File: src/rtl/fsm_vedacao_pkg.sv
`default_nettype none
// ============================================================================
// Module   : fsm_vedacao_pkg
// Purpose  : Shared definitions for the sealing-station responder.
//            These are the state encodings, the default 50 MHz time constants
//            and the width of the cork-stock counter.
// Revision : 1.0 - initial release
// ============================================================================
package fsm_vedacao_pkg;

  typedef enum logic [1:0] {
    IDLE      = 2'd0,
    VEDANDO   = 2'd1,
    CONCLUIDO = 2'd2,
    SEM_ROLHA = 2'd3
  } estado_t;

  localparam int unsigned CLK_FREQ_HZ       = 50_000_000;
  localparam int unsigned TEMPO_VEDACAO_DEF = CLK_FREQ_HZ;   // 1.0 s actuator pulse
  localparam int unsigned TIMER_W           = 26;            // holds 50e6-1
  localparam int unsigned ESTOQUE_W         = 7;             // 0..99 fits in 7 bits

endpackage
`default_nettype wire

File: src/rtl/fsm_vedacao_if.sv
`default_nettype none
// ============================================================================
// Module   : fsm_vedacao_if
// Purpose  : Command/status bundle between the master sequencer and the
//            sealing station.
// Ports    : cmd_vedar, reposicao         - master -> station
//            vedacao_concluida,
//            atuador_vedacao, alarme_rolha,
//            estoque_rolhas               - station -> master / display
// Revision : 1.0 - initial release
// ============================================================================
interface fsm_vedacao_if;
  import fsm_vedacao_pkg::*;

  logic                 cmd_vedar;
  logic                 reposicao;
  logic                 vedacao_concluida;
  logic                 atuador_vedacao;
  logic                 alarme_rolha;
  logic [ESTOQUE_W-1:0] estoque_rolhas;

  modport master (
    output cmd_vedar, reposicao,
    input  vedacao_concluida, atuador_vedacao, alarme_rolha, estoque_rolhas
  );

  modport slave (
    input  cmd_vedar, reposicao,
    output vedacao_concluida, atuador_vedacao, alarme_rolha, estoque_rolhas
  );

endinterface
`default_nettype wire

File: src/rtl/fsm_vedacao_contador_rolhas.sv
`default_nettype none
// ============================================================================
// Module   : contador_rolhas
// Purpose  : Cork stock counter. It loads on reset, decrements by one and adds
//            a refill quantity. A decrement and a refill in the same cycle are
//            both applied. The result saturates at ESTOQUE_MAX.
// Ports    : clk, reset_n (async, active-low)
//            dec     - consume one cork
//            add     - add QTD_REPOSICAO corks
//            estoque - current stock
//            zero    - stock is empty
// Revision : 1.0 - initial release
// ============================================================================
module contador_rolhas
  import fsm_vedacao_pkg::*;
#(
  parameter int unsigned ESTOQUE_INICIAL = 20,
  parameter int unsigned QTD_REPOSICAO   = 15,
  parameter int unsigned ESTOQUE_MAX     = 99
) (
  input  wire logic                 clk,
  input  wire logic                 reset_n,
  input  wire logic                 dec,
  input  wire logic                 add,
  output logic      [ESTOQUE_W-1:0] estoque,
  output logic                      zero
);

  // Two extra bits keep stock + refill from overflowing before saturation.
  localparam int unsigned SOMA_W = ESTOQUE_W + 2;
  typedef logic [SOMA_W-1:0] soma_t;

  localparam soma_t                C_QTD = soma_t'(QTD_REPOSICAO);
  localparam soma_t                C_MAX = soma_t'(ESTOQUE_MAX);
  localparam logic [ESTOQUE_W-1:0] C_INI = ESTOQUE_W'(ESTOQUE_INICIAL);

  logic [ESTOQUE_W-1:0] estoque_q, estoque_d;
  soma_t                soma;

  always_comb begin
    soma = {2'b00, estoque_q};
    if (add) begin
      soma = soma + C_QTD;
    end
    // The FSM never consumes at zero. The guard keeps the counter from
    // wrapping if that ever happened.
    if (dec && (estoque_q != '0)) begin
      soma = soma - soma_t'(1);
    end
    estoque_d = (soma > C_MAX) ? C_MAX[ESTOQUE_W-1:0] : soma[ESTOQUE_W-1:0];
  end

  always_ff @(posedge clk or negedge reset_n) begin
    if (!reset_n) begin
      estoque_q <= C_INI;
    end else begin
      estoque_q <= estoque_d;
    end
  end

  assign estoque = estoque_q;
  assign zero    = (estoque_q == '0);

endmodule
`default_nettype wire

File: src/rtl/fsm_vedacao.sv
`default_nettype none
// ============================================================================
// Module   : fsm_vedacao
// Purpose  : Sealing-station responder FSM. On cmd_vedar it drives the actuator
//            for TEMPO_VEDACAO cycles and consumes one cork. It then holds
//            vedacao_concluida until the command falls, which completes a
//            4-phase handshake. The block also raises the cork-shortage alarm
//            and accepts refill pulses. All outputs are Moore outputs.
// Ports    : clk     - 50 MHz system clock
//            reset_n - asynchronous active-low reset
//            bus     - fsm_vedacao_if.slave command/status bundle
// Revision : 1.0 - initial release
// ============================================================================
module fsm_vedacao
  import fsm_vedacao_pkg::*;
#(
  parameter int unsigned TEMPO_VEDACAO   = TEMPO_VEDACAO_DEF,
  parameter int unsigned ESTOQUE_INICIAL = 20,
  parameter int unsigned QTD_REPOSICAO   = 15,
  parameter int unsigned ESTOQUE_MAX     = 99
) (
  input  wire logic      clk,
  input  wire logic      reset_n,
  fsm_vedacao_if.slave   bus
);

  localparam logic [TIMER_W-1:0] TIMER_FIM = TIMER_W'(TEMPO_VEDACAO - 1);

  estado_t              state_q, state_d;
  logic [TIMER_W-1:0]   timer_q, timer_d;
  logic                 dec;
  logic                 estoque_zero;
  logic [ESTOQUE_W-1:0] estoque;

  contador_rolhas #(
    .ESTOQUE_INICIAL (ESTOQUE_INICIAL),
    .QTD_REPOSICAO   (QTD_REPOSICAO),
    .ESTOQUE_MAX     (ESTOQUE_MAX)
  ) u_contador (
    .clk     (clk),
    .reset_n (reset_n),
    .dec     (dec),
    .add     (bus.reposicao),
    .estoque (estoque),
    .zero    (estoque_zero)
  );

  always_ff @(posedge clk or negedge reset_n) begin
    if (!reset_n) begin
      state_q <= IDLE;
      timer_q <= '0;
    end else begin
      state_q <= state_d;
      timer_q <= timer_d;
    end
  end

  always_comb begin
    state_d = state_q;
    timer_d = '0;          // timer reads zero outside VEDANDO
    dec     = 1'b0;
    case (state_q)
      IDLE: begin
        if (bus.cmd_vedar) begin
          state_d = estoque_zero ? SEM_ROLHA : VEDANDO;
        end
      end
      VEDANDO: begin
        // A command that drops before the actuator time elapses aborts the
        // seal without consuming a cork.
        if (!bus.cmd_vedar) begin
          state_d = IDLE;
        end else if (timer_q == TIMER_FIM) begin
          state_d = CONCLUIDO;
          dec     = 1'b1;
        end else begin
          timer_d = timer_q + 1'b1;
        end
      end
      CONCLUIDO: begin
        if (!bus.cmd_vedar) begin
          state_d = IDLE;
        end
      end
      SEM_ROLHA: begin
        if (!bus.cmd_vedar) begin
          state_d = IDLE;
        end else if (!estoque_zero) begin
          state_d = VEDANDO;
        end
      end
      default: state_d = IDLE;
    endcase
  end

  assign bus.atuador_vedacao   = (state_q == VEDANDO);
  assign bus.vedacao_concluida = (state_q == CONCLUIDO);
  assign bus.alarme_rolha      = estoque_zero;
  assign bus.estoque_rolhas    = estoque;

endmodule
`default_nettype wire

File: src/flat_wrapper.sv
// flat-port wrapper written by rule: the top's interface ports become plain ports
module fsm_vedacao_flat import fsm_vedacao_pkg::*;
#(
  parameter int unsigned TEMPO_VEDACAO   = TEMPO_VEDACAO_DEF,
  parameter int unsigned ESTOQUE_INICIAL = 20,
  parameter int unsigned QTD_REPOSICAO   = 15,
  parameter int unsigned ESTOQUE_MAX     = 99
)
  (clk, reset_n, bus_cmd_vedar, bus_reposicao, bus_vedacao_concluida, bus_atuador_vedacao, bus_alarme_rolha, bus_estoque_rolhas);
  fsm_vedacao_if bus_i ();
  input  wire logic clk;
  input  wire logic reset_n;
  input wire logic [$bits(bus_i.cmd_vedar)-1:0] bus_cmd_vedar;
  input wire logic [$bits(bus_i.reposicao)-1:0] bus_reposicao;
  output wire logic [$bits(bus_i.vedacao_concluida)-1:0] bus_vedacao_concluida;
  output wire logic [$bits(bus_i.atuador_vedacao)-1:0] bus_atuador_vedacao;
  output wire logic [$bits(bus_i.alarme_rolha)-1:0] bus_alarme_rolha;
  output wire logic [$bits(bus_i.estoque_rolhas)-1:0] bus_estoque_rolhas;
  assign bus_i.cmd_vedar = bus_cmd_vedar;
  assign bus_i.reposicao = bus_reposicao;
  assign bus_vedacao_concluida = bus_i.vedacao_concluida;
  assign bus_atuador_vedacao = bus_i.atuador_vedacao;
  assign bus_alarme_rolha = bus_i.alarme_rolha;
  assign bus_estoque_rolhas = bus_i.estoque_rolhas;
  fsm_vedacao #(.TEMPO_VEDACAO(TEMPO_VEDACAO), .ESTOQUE_INICIAL(ESTOQUE_INICIAL), .QTD_REPOSICAO(QTD_REPOSICAO), .ESTOQUE_MAX(ESTOQUE_MAX)) u_core (.clk(clk), .reset_n(reset_n), .bus(bus_i));
endmodule
File: config.mk
export PLATFORM = ihp-sg13g2
export DESIGN_NAME = fsm_vedacao_flat
export DESIGN_NICKNAME = d
export VERILOG_FILES = /design/src/rtl/fsm_vedacao_pkg.sv /design/src/rtl/fsm_vedacao_if.sv /design/src/rtl/fsm_vedacao_contador_rolhas.sv /design/src/rtl/fsm_vedacao.sv /design/src/flat_wrapper.sv
export SDC_FILE = /design/constraint.sdc
export NUM_CORES = 1
export LEC_CHECK = 0
export BUFFER_PORTS_ARGS = -buffer_cell sg13g2_buf_2
export CAP_MARGIN = 15
export CORE_MARGIN = 22
export CORE_UTILIZATION = 35
export CTS_CLUSTER_DIAMETER = 50
export DETAILED_ROUTE_END_ITERATION = 12
export GPL_TIMING_DRIVEN = 1
export PLACE_DENSITY = 0.48
export SYNTH_ARGS = -nofsm -noshare
export SYNTH_HDL_FRONTEND = slang
export SYNTH_HIERARCHICAL = 1
export SYNTH_SLANG_ARGS = --single-unit
File: constraint.sdc
create_clock -name clk -period 2.2 [get_ports clk]
set_clock_uncertainty 0.15 [all_clocks]
set_input_delay 0.22 -clock clk [delete_from_list [all_inputs] [get_ports clk]]
set_output_delay 0.22 -clock clk [all_outputs]
set_load 0.03 [all_outputs]
==> summary.md, run 1 <==
| Metric | Value |
|---|---|
| Fillers | 675 |
| Clock Latency Late Sink | 0.23 ns |
| Leakage | 417 nW |
| Setup TNS | 0 ns |
| Initial antenna violation count | 0 |
| Wire per inst | 22.7 µm |
| Startpoint types | register |
| Share of post-route cells with drive strength above 1 | 0.139 |
| Slowest stage delay, CP | 0.24 ns |
| Total grt overflow | 0 |
| Warnings, synthesis | 5 |
| Setup violators final | 0 |
| Crit Reg-Reg Startpoint | u_core/timer_q[19] |
| CTS sink count | 35 |
| RSZ-0062 raised after global routing | no |
| Max-fanout violation count | 0 |
| Peak VDD IR | 3660 µV |
| P&R area growth vs syn | 8.33% |
| Vias in the first global route | 1792 |
| Arrival @ worst endpoint | ~1.9 ns |
| Syn nets | 242 |
| Inst Count DP | about 260 |
| Worst Path Buf+Inv | 0 |
| Max-slew violations | 0 |
| Nets | 274 |
| GP Congestion | 0.483 |
| Post-Syn Area | 3740 µm² |
| All-Layer GR Usage | 0.0432 |
| Crit-path cells | nand3_1, nor4_1, nand3_1, nor3_2, nand2_1, o21ai_1, and4_2, nor3_1, nor4_2, and2_1 |
| H-tree depth | 3 |
| Avg Cell Area, Syn | 15.7 µm² |
| Initial Utilization | 0.356 |
| Dpl hpwl | 4650 µm |
| Clock Tree Buf Depth | 2 |
| Crit-path slowest cell | dfrbpq_1 |
| Tightest Pin Transition | about 0.47 ns |
| # port buffers | 13 |
| Sequential area share after synthesis | 0.458 |
| Post-Layout Cell Count | about 270 |
| Post-synthesis register bit count | 35 |
| Setup crit end kind | register |
| I/O Pins | 14 |
| CTS tree | built |
| Top-area cell type share of the netlist area | 0.458 |
| Drt total wl | 6210 µm |
| Final hold violation count | 0 |
| First-pass GRT wire length | roughly 11000 µm |
| Clock slew at reported path FFs | ~0.040 ns |
| Core Area | roughly 11000 µm² |
| Via Count | 1647 |
| Fin crit period | between 1.5 and 2 ns |
| Post-route ant nets | 0 |
| Max transition margin | 0.813 |
| Critical Path Fanout Max | 7 |
| Synth area leaders | dfrbpq_1 46%, nor2_1 6.8%, xnor2_1 5.8%, o21ai_1 4.1%, nand2_1 4.1% |
| Die area | 21700 µm² |
| FF/Latch Area | roughly 1700 µm² |
| Vias per inst | 6.03 |
| Synth Instances | between 200 and 250 |
| Pwr dens | 341 nW/µm² |
| 1st-iter DRT viols | 106 |
| Max Clk Rate | 0.515 GHz |
| Worst path required time | 2.16 ns |
| Area occupied by multi-input gates | 1880 µm² |
| Tapcell Cnt | 0 |
| Max-capacitance violation count | 0 |
| Crit path max-delay family | simple AND/OR/NAND/NOR gates |
| Yosys cell types | 34 |
| Die height | 147 µm |
| Die W | around 150 µm |
| CP startpoint | u_core/timer_q[19] |
| Largest net degree at the start of global routing | 9 |
| FP Rows | 27 |
| Root Driver | buf_4 |
| Outcome | finished, final reports clean |
| R2R Setup Slk | 0.26 ns |
| HP Start | bus_cmd_vedar |
| Tcrit/Tclk final | 0.882 |
| Ant. Diodes | 0 |
| Hold WC Path Type | primary input to register |
| Residual DRC | 0 |
| CP Class | register to register |
| Most frequent CP cell | nand3_1 |
| Cell taking the most area after synthesis | dfrbpq_1 |
| CTS Buf Count | 9 |
| DR pass1 iterations | 4 |
==> area by class of cell <==
cell class / instances / area share
multi-input cells: 184 / 0.464
clock inverters: 5 / 0.00671
flip-flops and latches: 35 / 0.423
clock buffers: 9 / 0.0322
inverters: 9 / 0.0121
repair buffers: 31 / 0.0622
==> state kept, by name, summed over array words and instances (netlist names) <==
register / count
u_core/state_q: 2
u_core/u_contador/estoque: 7
u_core/timer_q: 26
==> synth_stat cells (all sizes together) <==
cell type and count:
buf 10, nor2b 5, a21oi 11, nand3b 2, a22oi 1, xnor2 15
inv 9, a21o 1, o21ai 17, nor3 11, or2 4, and3 3
nor4 12, nand3 8, nor2 35, nand4 7, and2 7, and4 6
or3 2, dfrbpq 35, xor2 9, nand2 21, nand2b 6, a221oi 1
==> cell families after synthesis <==
group | share of synthesized area
flip-flops | 0.458
AO/OA/AOI/OAI | 0.0780
buffers and inverters | 0.0431
AND/OR/NAND/NOR | 0.328
XOR/XNOR | 0.0930
==> routing by layer <==
layer | GRT usage | vias up | wire, µm
Metal5 | 0 | - | 0
Metal4 | 0 | 0 | 10
Metal3 | 0.0725 | 2 | 3020
Metal2 | 0.104 | 732 | 3180
Metal1 | - | 913 | -
==> stage by stage <==
stage	utilization	power, mW	hold WS (ns)	setup slack (ns)	area (µm²)
floorplan	-	1.02	0.122	0.209	3740
global placement	0.369	1.08	0.148	0.255	3880
detailed placement	0.369	1.08	0.145	0.156	3880
CTS	0.384	1.39	0.0143	0.143	4040
global route	0.385	1.44	0.00692	0.0747	4060
finish	0.385	1.38	0.0198	0.259	4060
==> path summary, 6_finish.rpt <==
kind	endpoint	cells past startpoint
max	u_core/u_contador/estoque[3]	10
max in group asynchronous	u_core/u_contador/estoque[5]	3
max reg2reg	u_core/u_contador/estoque[3]	10
min	u_core/state_q[1]	3
min in group asynchronous	u_core/timer_q[17]	1
min reg2reg	u_core/timer_q[15]	1
==> report_power, final <==
group	internal [mW]	total [mW]	switching, mW
clock network	0.157	0.313	0.156
logic	0.0649	0.171	0.106
registers	0.879	0.898	0.0188
==> worst min-delay path: cells and delay by family <==
kind / cells / cell delay, ns
AO/OA/AOI/OAI: 1 / 0.04
buffers and inverters: 1 / 0.07
AND/OR/NAND/NOR: 1 / 0.03
==> placed cells by master, fill, tap and decap left out, types with 2 or more instances in the layout <==
cell type	count
o21ai_1	17
nor3_1	5
and2_1	7
nor2b_1	4
xor2_1	9
nand4_1	7
nand2b_1	5
and4_1	4
dfrbpq_1	35
buf_4	9
buf_2	15
nand2_1	21
and4_2	2
nor4_1	10
inv_1	14
nand3_1	8
a21oi_1	11
xnor2_1	15
nor3_2	6
buf_1	16
nor2_1	35
or2_1	3
nor4_2	2
and3_1	3
nand3b_1	2
==> timing repair <==
item | CTS | global route
gates resized for setup | 0 | 2
setup endpoints to repair | 0 | 4
hold buffers | 0 | 0
setup buffers | 0 | 0
Note: power is estimated with default switching activity, not from simulation.
==> inputs of run 2 (changes only) <==
- CAP_MARGIN: 15 -> 20
- CELL_PAD_IN_SITES_DETAIL_PLACEMENT: default -> 1
- CELL_PAD_IN_SITES_GLOBAL_PLACEMENT: default -> 2
- PLACE_DENSITY: 0.48 -> 0.68
==> run 2 against run 1 <==
  * Global-route usage grew 0.14 points
  * Maximum frequency shrank 0.57%
  * Clock-buffer cell count is the same
  * Sequential power is essentially flat
  * Power shrank 0.30%
  * Utilization shrank 0.22 points
  * Clock power shrank 3%
  * Highest routed layer unchanged
==> summary.md, run 2 (same netlist as run 1, synthesis figures left out) <==
| Metric | Value |
|---|---|
| Worst path required time | 2.16 ns (about the same) |
| WHS Path Cells | 3 (unchanged) |
| Nets | 271 (-1.1%) |
| Tapcell Cnt | 0 (unchanged) |
| Share of post-route cells with drive strength above 1 | 0.137 (-0.00216) |
| CP startpoint | u_core/timer_q[19] |
| R2R Setup Slk | 0.25 ns (about the same) |
| Fillers | 757 (+12%) |
| Outcome | finished, final reports clean |
| Max-fanout violation count | 0 (unchanged) |
| # port buffers | 13 (unchanged) |
| Peak VDD IR | 1800 µV (-51%) |
| Startpoint types | register |
| CP Class | register to register |
| CTS Hold Bufs | 0 (unchanged) |
| Setup violators final | 0 (unchanged) |
| Largest net degree at the start of global routing | 9 (unchanged) |
| Ant. Diodes | 0 (unchanged) |
| Root Driver | buf_4 |
| Worst Hold End | u_core/state_q[1] |
| CTS Buf Count | 9 (unchanged) |
| Crit-path cells | nand3_1, nor4_1, nand3_1, nor3_2, nand2_1, o21ai_1, and4_2, nor3_1, nor4_2, and2_1 |
| Max reg flops | 26 (unchanged) |
| Drt total wl | 6660 µm (+7.3%) |
| Tightest Pin Transition | 0.451 ns (-0.0166 ns) |
| Leakage | 395 nW (-5.2%) |
| Post-CTS setup buffer count | 0 (unchanged) |
| 1st-iter DRT viols | 73 (-31%) |
| Initial antenna violation count | 0 (unchanged) |
| Worst Path Buf+Inv | 0 (unchanged) |
| Biggest register | u_core/timer_q |
| Slowest stage delay, CP | 0.25 ns (about the same) |
| Area occupied by multi-input gates | 1880 µm² (unchanged) |
| CTS resizes | 0 (unchanged) |
| Crit path max-delay family | simple AND/OR/NAND/NOR gates |
| Die height | 147 µm (unchanged) |
| Arrival @ worst endpoint | 1.91 ns (about the same) |
| Commonest non-fill, non-tap cells in the layout | 35 x nor2_1, 35 x dfrbpq_1, 21 x nand2_1 |
| Setup TNS | 0 ns (unchanged) |
| Dpl hpwl | 5070 µm (+9.0%) |
| All-Layer GR Usage | 0.0446 (+0.00139) |
| Tcrit/Tclk final | 0.887 (+0.00509) |
| Crit path depth | 10 (unchanged) |
| Clock slew at reported path FFs | 0.04 ns (about the same) |
| Crit-path slowest cell | dfrbpq_1 |
| Die area | 21700 µm² (unchanged) |
| Hold WC Path Type | primary input to register |
| FP Rows | 27 (unchanged) |
| Total power draw | 1.38 mW (-0.30%) |
| Max-slew violations | 0 (unchanged) |
| Max-capacitance violation count | 0 (unchanged) |
| I/O Pins | 14 (unchanged) |
| Clock Latency Late Sink | 0.22 ns (about the same) |
| Final hold violation count | 0 (unchanged) |
| R2R depth | 10 (unchanged) |
| DR pass1 iterations | 4 (unchanged) |
| Critical Path Fanout Max | 7 (unchanged) |
| RSZ-0062 raised after global routing | no |
| H-tree depth | 3 (unchanged) |
| P&R area growth vs syn | 7.70% |
| Clock Tree Buf Depth | 2 (unchanged) |
| Max transition margin | 0.820 (+0.00664) |
| Most frequent CP cell | nand3_1 |
| CTS tree | built |
| Die W | 147 µm (unchanged) |
| Max Clk Rate | 0.512 GHz (-0.57%) |
| Initial Utilization | 0.356 (unchanged) |
| Vias in the first global route | 1797 (+0.28%) |
| GP Congestion | 0.496 (+2.7%) |
| Fin crit period | 1.95 ns (+0.0112 ns) |
| Via Count | 1708 (+3.7%) |
| Vias per inst | 6.33 (+4.9%) |
| Wire per inst | 24.7 µm (+8.5%) |
| Residual DRC | 0 (unchanged) |
| Crit Reg-Reg Startpoint | u_core/timer_q[19] |
| CTS sink count | 35 (unchanged) |
| Setup crit end kind | register |
| HP Start | bus_cmd_vedar |
| RR Endpoint | u_core/u_contador/estoque[3] |
| Pwr dens | 341 nW/µm² (+0.28%) |
| Core Area | 10500 µm² (unchanged) |
| Post-route ant nets | 0 (unchanged) |
| FF/Latch Area | 1710 µm² (unchanged) |
| First-pass GRT wire length | 10800 µm (+2.4%) |
| Total grt overflow | 0 (unchanged) |
run 2: cell count changes in the layout (fill, tap and decap cells not counted):
cell,delta
buf_1,-2
buf_2,-1
run 2: area by class of cell:
cell class,instances,share of cell area
multi-input combinational,184,0.467
sequential,35,0.425
timing repair buffer,28,0.0567
clock buffer,9,0.0324
inverter,9,0.0121
clock inverter,5,0.00675
run 2: how the worst max path moves through the flow:
stage,end,slack (ns)
after detailed placement,u_core/u_contador/estoque[5],0.09
final,u_core/u_contador/estoque[3],0.25
after floorplan,u_core/u_contador/estoque[3],0.21
after global placement,u_core/u_contador/estoque[5],0.17
after global routing,u_core/u_contador/estoque[1],0.06
after CTS,u_core/u_contador/estoque[5],0.07
run 2: report_power, final:
group,internal [mW],switching [mW],total [mW]
Clock,0.156,0.148,0.305
Combinational,0.0645,0.110,0.174
Sequential,0.880,0.0185,0.898
Total,1.10,0.276,1.38
run 2: routing by layer:
metal   routed length, µm  global-route usage
Metal2               3830               0.120
Metal3               2770              0.0653
Metal4                 61                   0
Metal5                  0                   0
run 2: per-stage QoR:
step / utilization / setup WS (ns) / cell area [µm²] / hold slack (ns) / std cells
2_1_floorplan: - / 0.209 / 3740 / 0.122 / 238
3_3_place_gp: 0.367 / 0.170 / 3860 / 0.149 / 256
3_5_place_dp: 0.367 / 0.0866 / 3860 / 0.157 / 256
4_1_cts: 0.382 / 0.0692 / 4020 / 0.0194 / 270
5_1_grt: 0.383 / 0.0579 / 4030 / 0.0191 / 270
6_report: 0.383 / 0.248 / 4030 / 0.0283 / 270
run 2: worst register-to-register path, delay by kind of cell, from the launching register on:
kind | cells | stage delay [ns]
flops | 1 | 0.25
simple gates | 9 | 1.33
compound gates | 1 | 0.10
==> inputs of run 3 (changes only) <==
- CORE_MARGIN: 22 -> 25
- PLACE_DENSITY: 0.68 -> 0.71
- clock period: 2.2 -> 1.6 ns (I/O delays scaled with it)
==> run 3 against run 2 <==
  * Sequential share of layout area decreased by 4.3 points
  * The run now ends with negative setup slack unresolved
  * Highest routed layer unchanged
  * Critical path depth unchanged
  * Clock-buffer cell count increased by 2
  * Worst setup slack got worse by 0.40 ns
  * Register-to-register slack got worse by 0.40 ns
  * Hold slack got worse by 0.00055 ns
==> summary.md, run 3 (same netlist as run 1, synthesis figures left out) <==
| Metric | Value |
|---|---|
| Outcome | finished with violations |
| Failing checks | negative setup slack |
| Wire per inst | 24.0 µm (-2.8%) |
| Tightest Pin Transition | 0.256 ns (-0.195 ns) |
| Biggest register | u_core/timer_q |
| Worst path required time | 1.57 ns (-0.59 ns) |
| Place WS | -0.239 ns (-0.325 ns) |
| Worst Slack Setup Final | -0.150 ns (-0.398 ns) |
| Peak VDD IR | 2520 µV (+40%) |
| Die height | 153 µm (+4.1%) |
| Fin crit period | 1.75 ns (-0.202 ns) |
| 1st-iter DRT viols | 108 (+48%) |
| P&R area growth vs syn | 20.4% |
| Drt total wl | 7740 µm (+16%) |
| Clock Latency Late Sink | 0.23 ns (about the same) |
| Post-Layout Cell Count | 323 (+20%) |
| RSZ-0062 raised after global routing | yes |
| I/O Pins | 14 (unchanged) |
| Metal4 Wirelength | 66 µm (+8.2%) |
| Placed inst area | 4240 µm² (+9.8%) |
| Tapcell Cnt | 0 (unchanged) |
| Max transition margin | 0.898 (+0.0777) |
| Final hold violation count | 0 (unchanged) |
| Clock Tree Buf Depth | 2 (unchanged) |
| Pwr dens | 432 nW/µm² (+27%) |
| CP Class | register to register |
| Largest net degree at the start of global routing | 9 (unchanged) |
| Core Area | 10100 µm² (-4.2%) |
| GP Congestion | 0.473 (-4.6%) |
| Fillers | 738 (-2.5%) |
| Via Count | 1918 (+12%) |
| Clock slew at reported path FFs | 0.04 ns (about the same) |
| Setup crit end kind | register |
| R2R Setup Slk | -0.15 ns (-0.40 ns) |
| Tcrit/Tclk final | 1.09 (+0.206) |
| Die area | 23500 µm² (+8.3%) |
| First-pass GRT wire length | 12800 µm (+18%) |
| Root Driver | buf_4 |
| CTS tree | built |
| Initial Utilization | 0.371 (+0.0154) |
| Max-capacitance violation count | 0 (unchanged) |
| Vias in the first global route | 2108 (+17%) |
| # port buffers | 13 (unchanged) |
| Setup violators final | 7 (+7) |
| Vias per inst | 5.94 (-6.1%) |
| Dpl hpwl | 5750 µm (+13%) |
| All-Layer GR Usage | 0.0472 (+0.00262) |
| Post-route ant nets | 0 (unchanged) |
| Ant. Diodes | 0 (unchanged) |
| Nets | 322 (+19%) |
| Routed Metal2 length | 4170 µm (+8.8%) |
| FP Rows | 26 (-3.7%) |
| CTS sink count | 35 (unchanged) |
| Initial antenna violation count | 0 (unchanged) |
| DR pass1 iterations | 4 (unchanged) |
| Total grt overflow | 0 (unchanged) |
| Inst Count DP | 302 (+18%) |
| Residual DRC | 0 (unchanged) |
| Hold WC Path Type | primary input to register |
| Metal3 routed WL | 3500 µm (+27%) |
| Die W | 153 µm (+4.1%) |
| Setup TNS | -0.832 ns (-0.832 ns) |
| Leakage | 334 nW (-16%) |
| Most common library cell in the layout ignoring fill and taps | buf_1 |
| H-tree depth | 3 (unchanged) |
| Max-slew violations | 0 (unchanged) |
| Critical Path Fanout Max | 4 (-3) |
| Final instance area | 4510 µm² (+12%) |
| Commonest non-fill, non-tap cells in the layout | 62 x buf_1, 33 x nor2_1, 30 x dfrbpq_1 |
| Max reg flops | 26 (unchanged) |
| Share of post-route cells with drive strength above 1 | 0.167 (+0.0301) |
| CTS Buf Count | 9 (unchanged) |
| Max Clk Rate | 0.571 GHz (+12%) |
| Arrival @ worst endpoint | 1.72 ns (-0.19 ns) |
| Max-fanout violation count | 0 (unchanged) |
| Startpoint types | register |
| Worst hold margin | 0.0277 ns (-0.000550 ns) |
## run 3: changes by cell type in the layout (fill, tap and decap cells not counted), sizes merged
cell,before,now
buf,37,89
dlygate4sd3,0,1
## run 3: critical path, stage by stage (launching register included)
cell	delay (ns)
dfrbpq_2	0.19
and4_1	0.16
nand4_1	0.13
buf_4	0.12
nor3_2	0.15
nor2b_1	0.14
a22oi_1	0.09
o21ai_1	0.15
and4_2	0.22
nor4_2	0.06
and2_1	0.08
## run 3: where the power goes
group / total, mW / switching, mW / internal (mW)
sequential: 1.24 / 0.0284 / 1.21
combinational: 0.257 / 0.157 / 0.0995
clock: 0.455 / 0.225 / 0.230
total: 1.95 / 0.411 / 1.54
## run 3: stage by stage
| stage | power, mW | utilization |
|---|---|---|
| finish | 1.95 | 0.447 |
| global placement | 1.51 | 0.420 |
| detailed placement | 1.51 | 0.420 |
| CTS | 1.97 | 0.443 |
| global route | 2.05 | 0.447 |
| floorplan | 1.41 | - |
## run 3: worst paths after layout
check                                         from                           end  depth (start not counted)
max in group asynchronous                  reset_n             u_core/timer_q[6]                          3
worst min-delay path                 bus_cmd_vedar            u_core/timer_q[15]                          4
worst max-delay path             u_core/timer_q[2]  u_core/u_contador/estoque[3]                         10
min in group asynchronous                  reset_n            u_core/timer_q[17]                          1
worst min register to register  u_core/timer_q[25]            u_core/timer_q[25]                          2
worst max register to register   u_core/timer_q[2]  u_core/u_contador/estoque[3]                         10
## run 3: per-layer routing
layer	track usage	vias up	share of wire
Metal1	-	1011	-
Metal2	0.114	893	0.54
Metal3	0.0783	14	0.45
Metal4	0	0	0.0085
Metal5	0	-	0
## run 3: layout make-up
class                      instances  area, µm²  area share
clock buffer                      11        145      0.0322
clock inverter                     5       27.2     0.00603
inverter                           9       49.0      0.0109
multi-input combinational        184       1940       0.430
sequential                        35       1720       0.382
timing repair buffer              79        626       0.139
## run 3: timing repair
item                                    CTS  global route
endpoints found under the setup margin    7            13
gates resized for setup                   5             5
hold buffers                              1             0
pin swaps                                14             5
setup buffers                             3             2
endpoints found under the hold margin     2             0
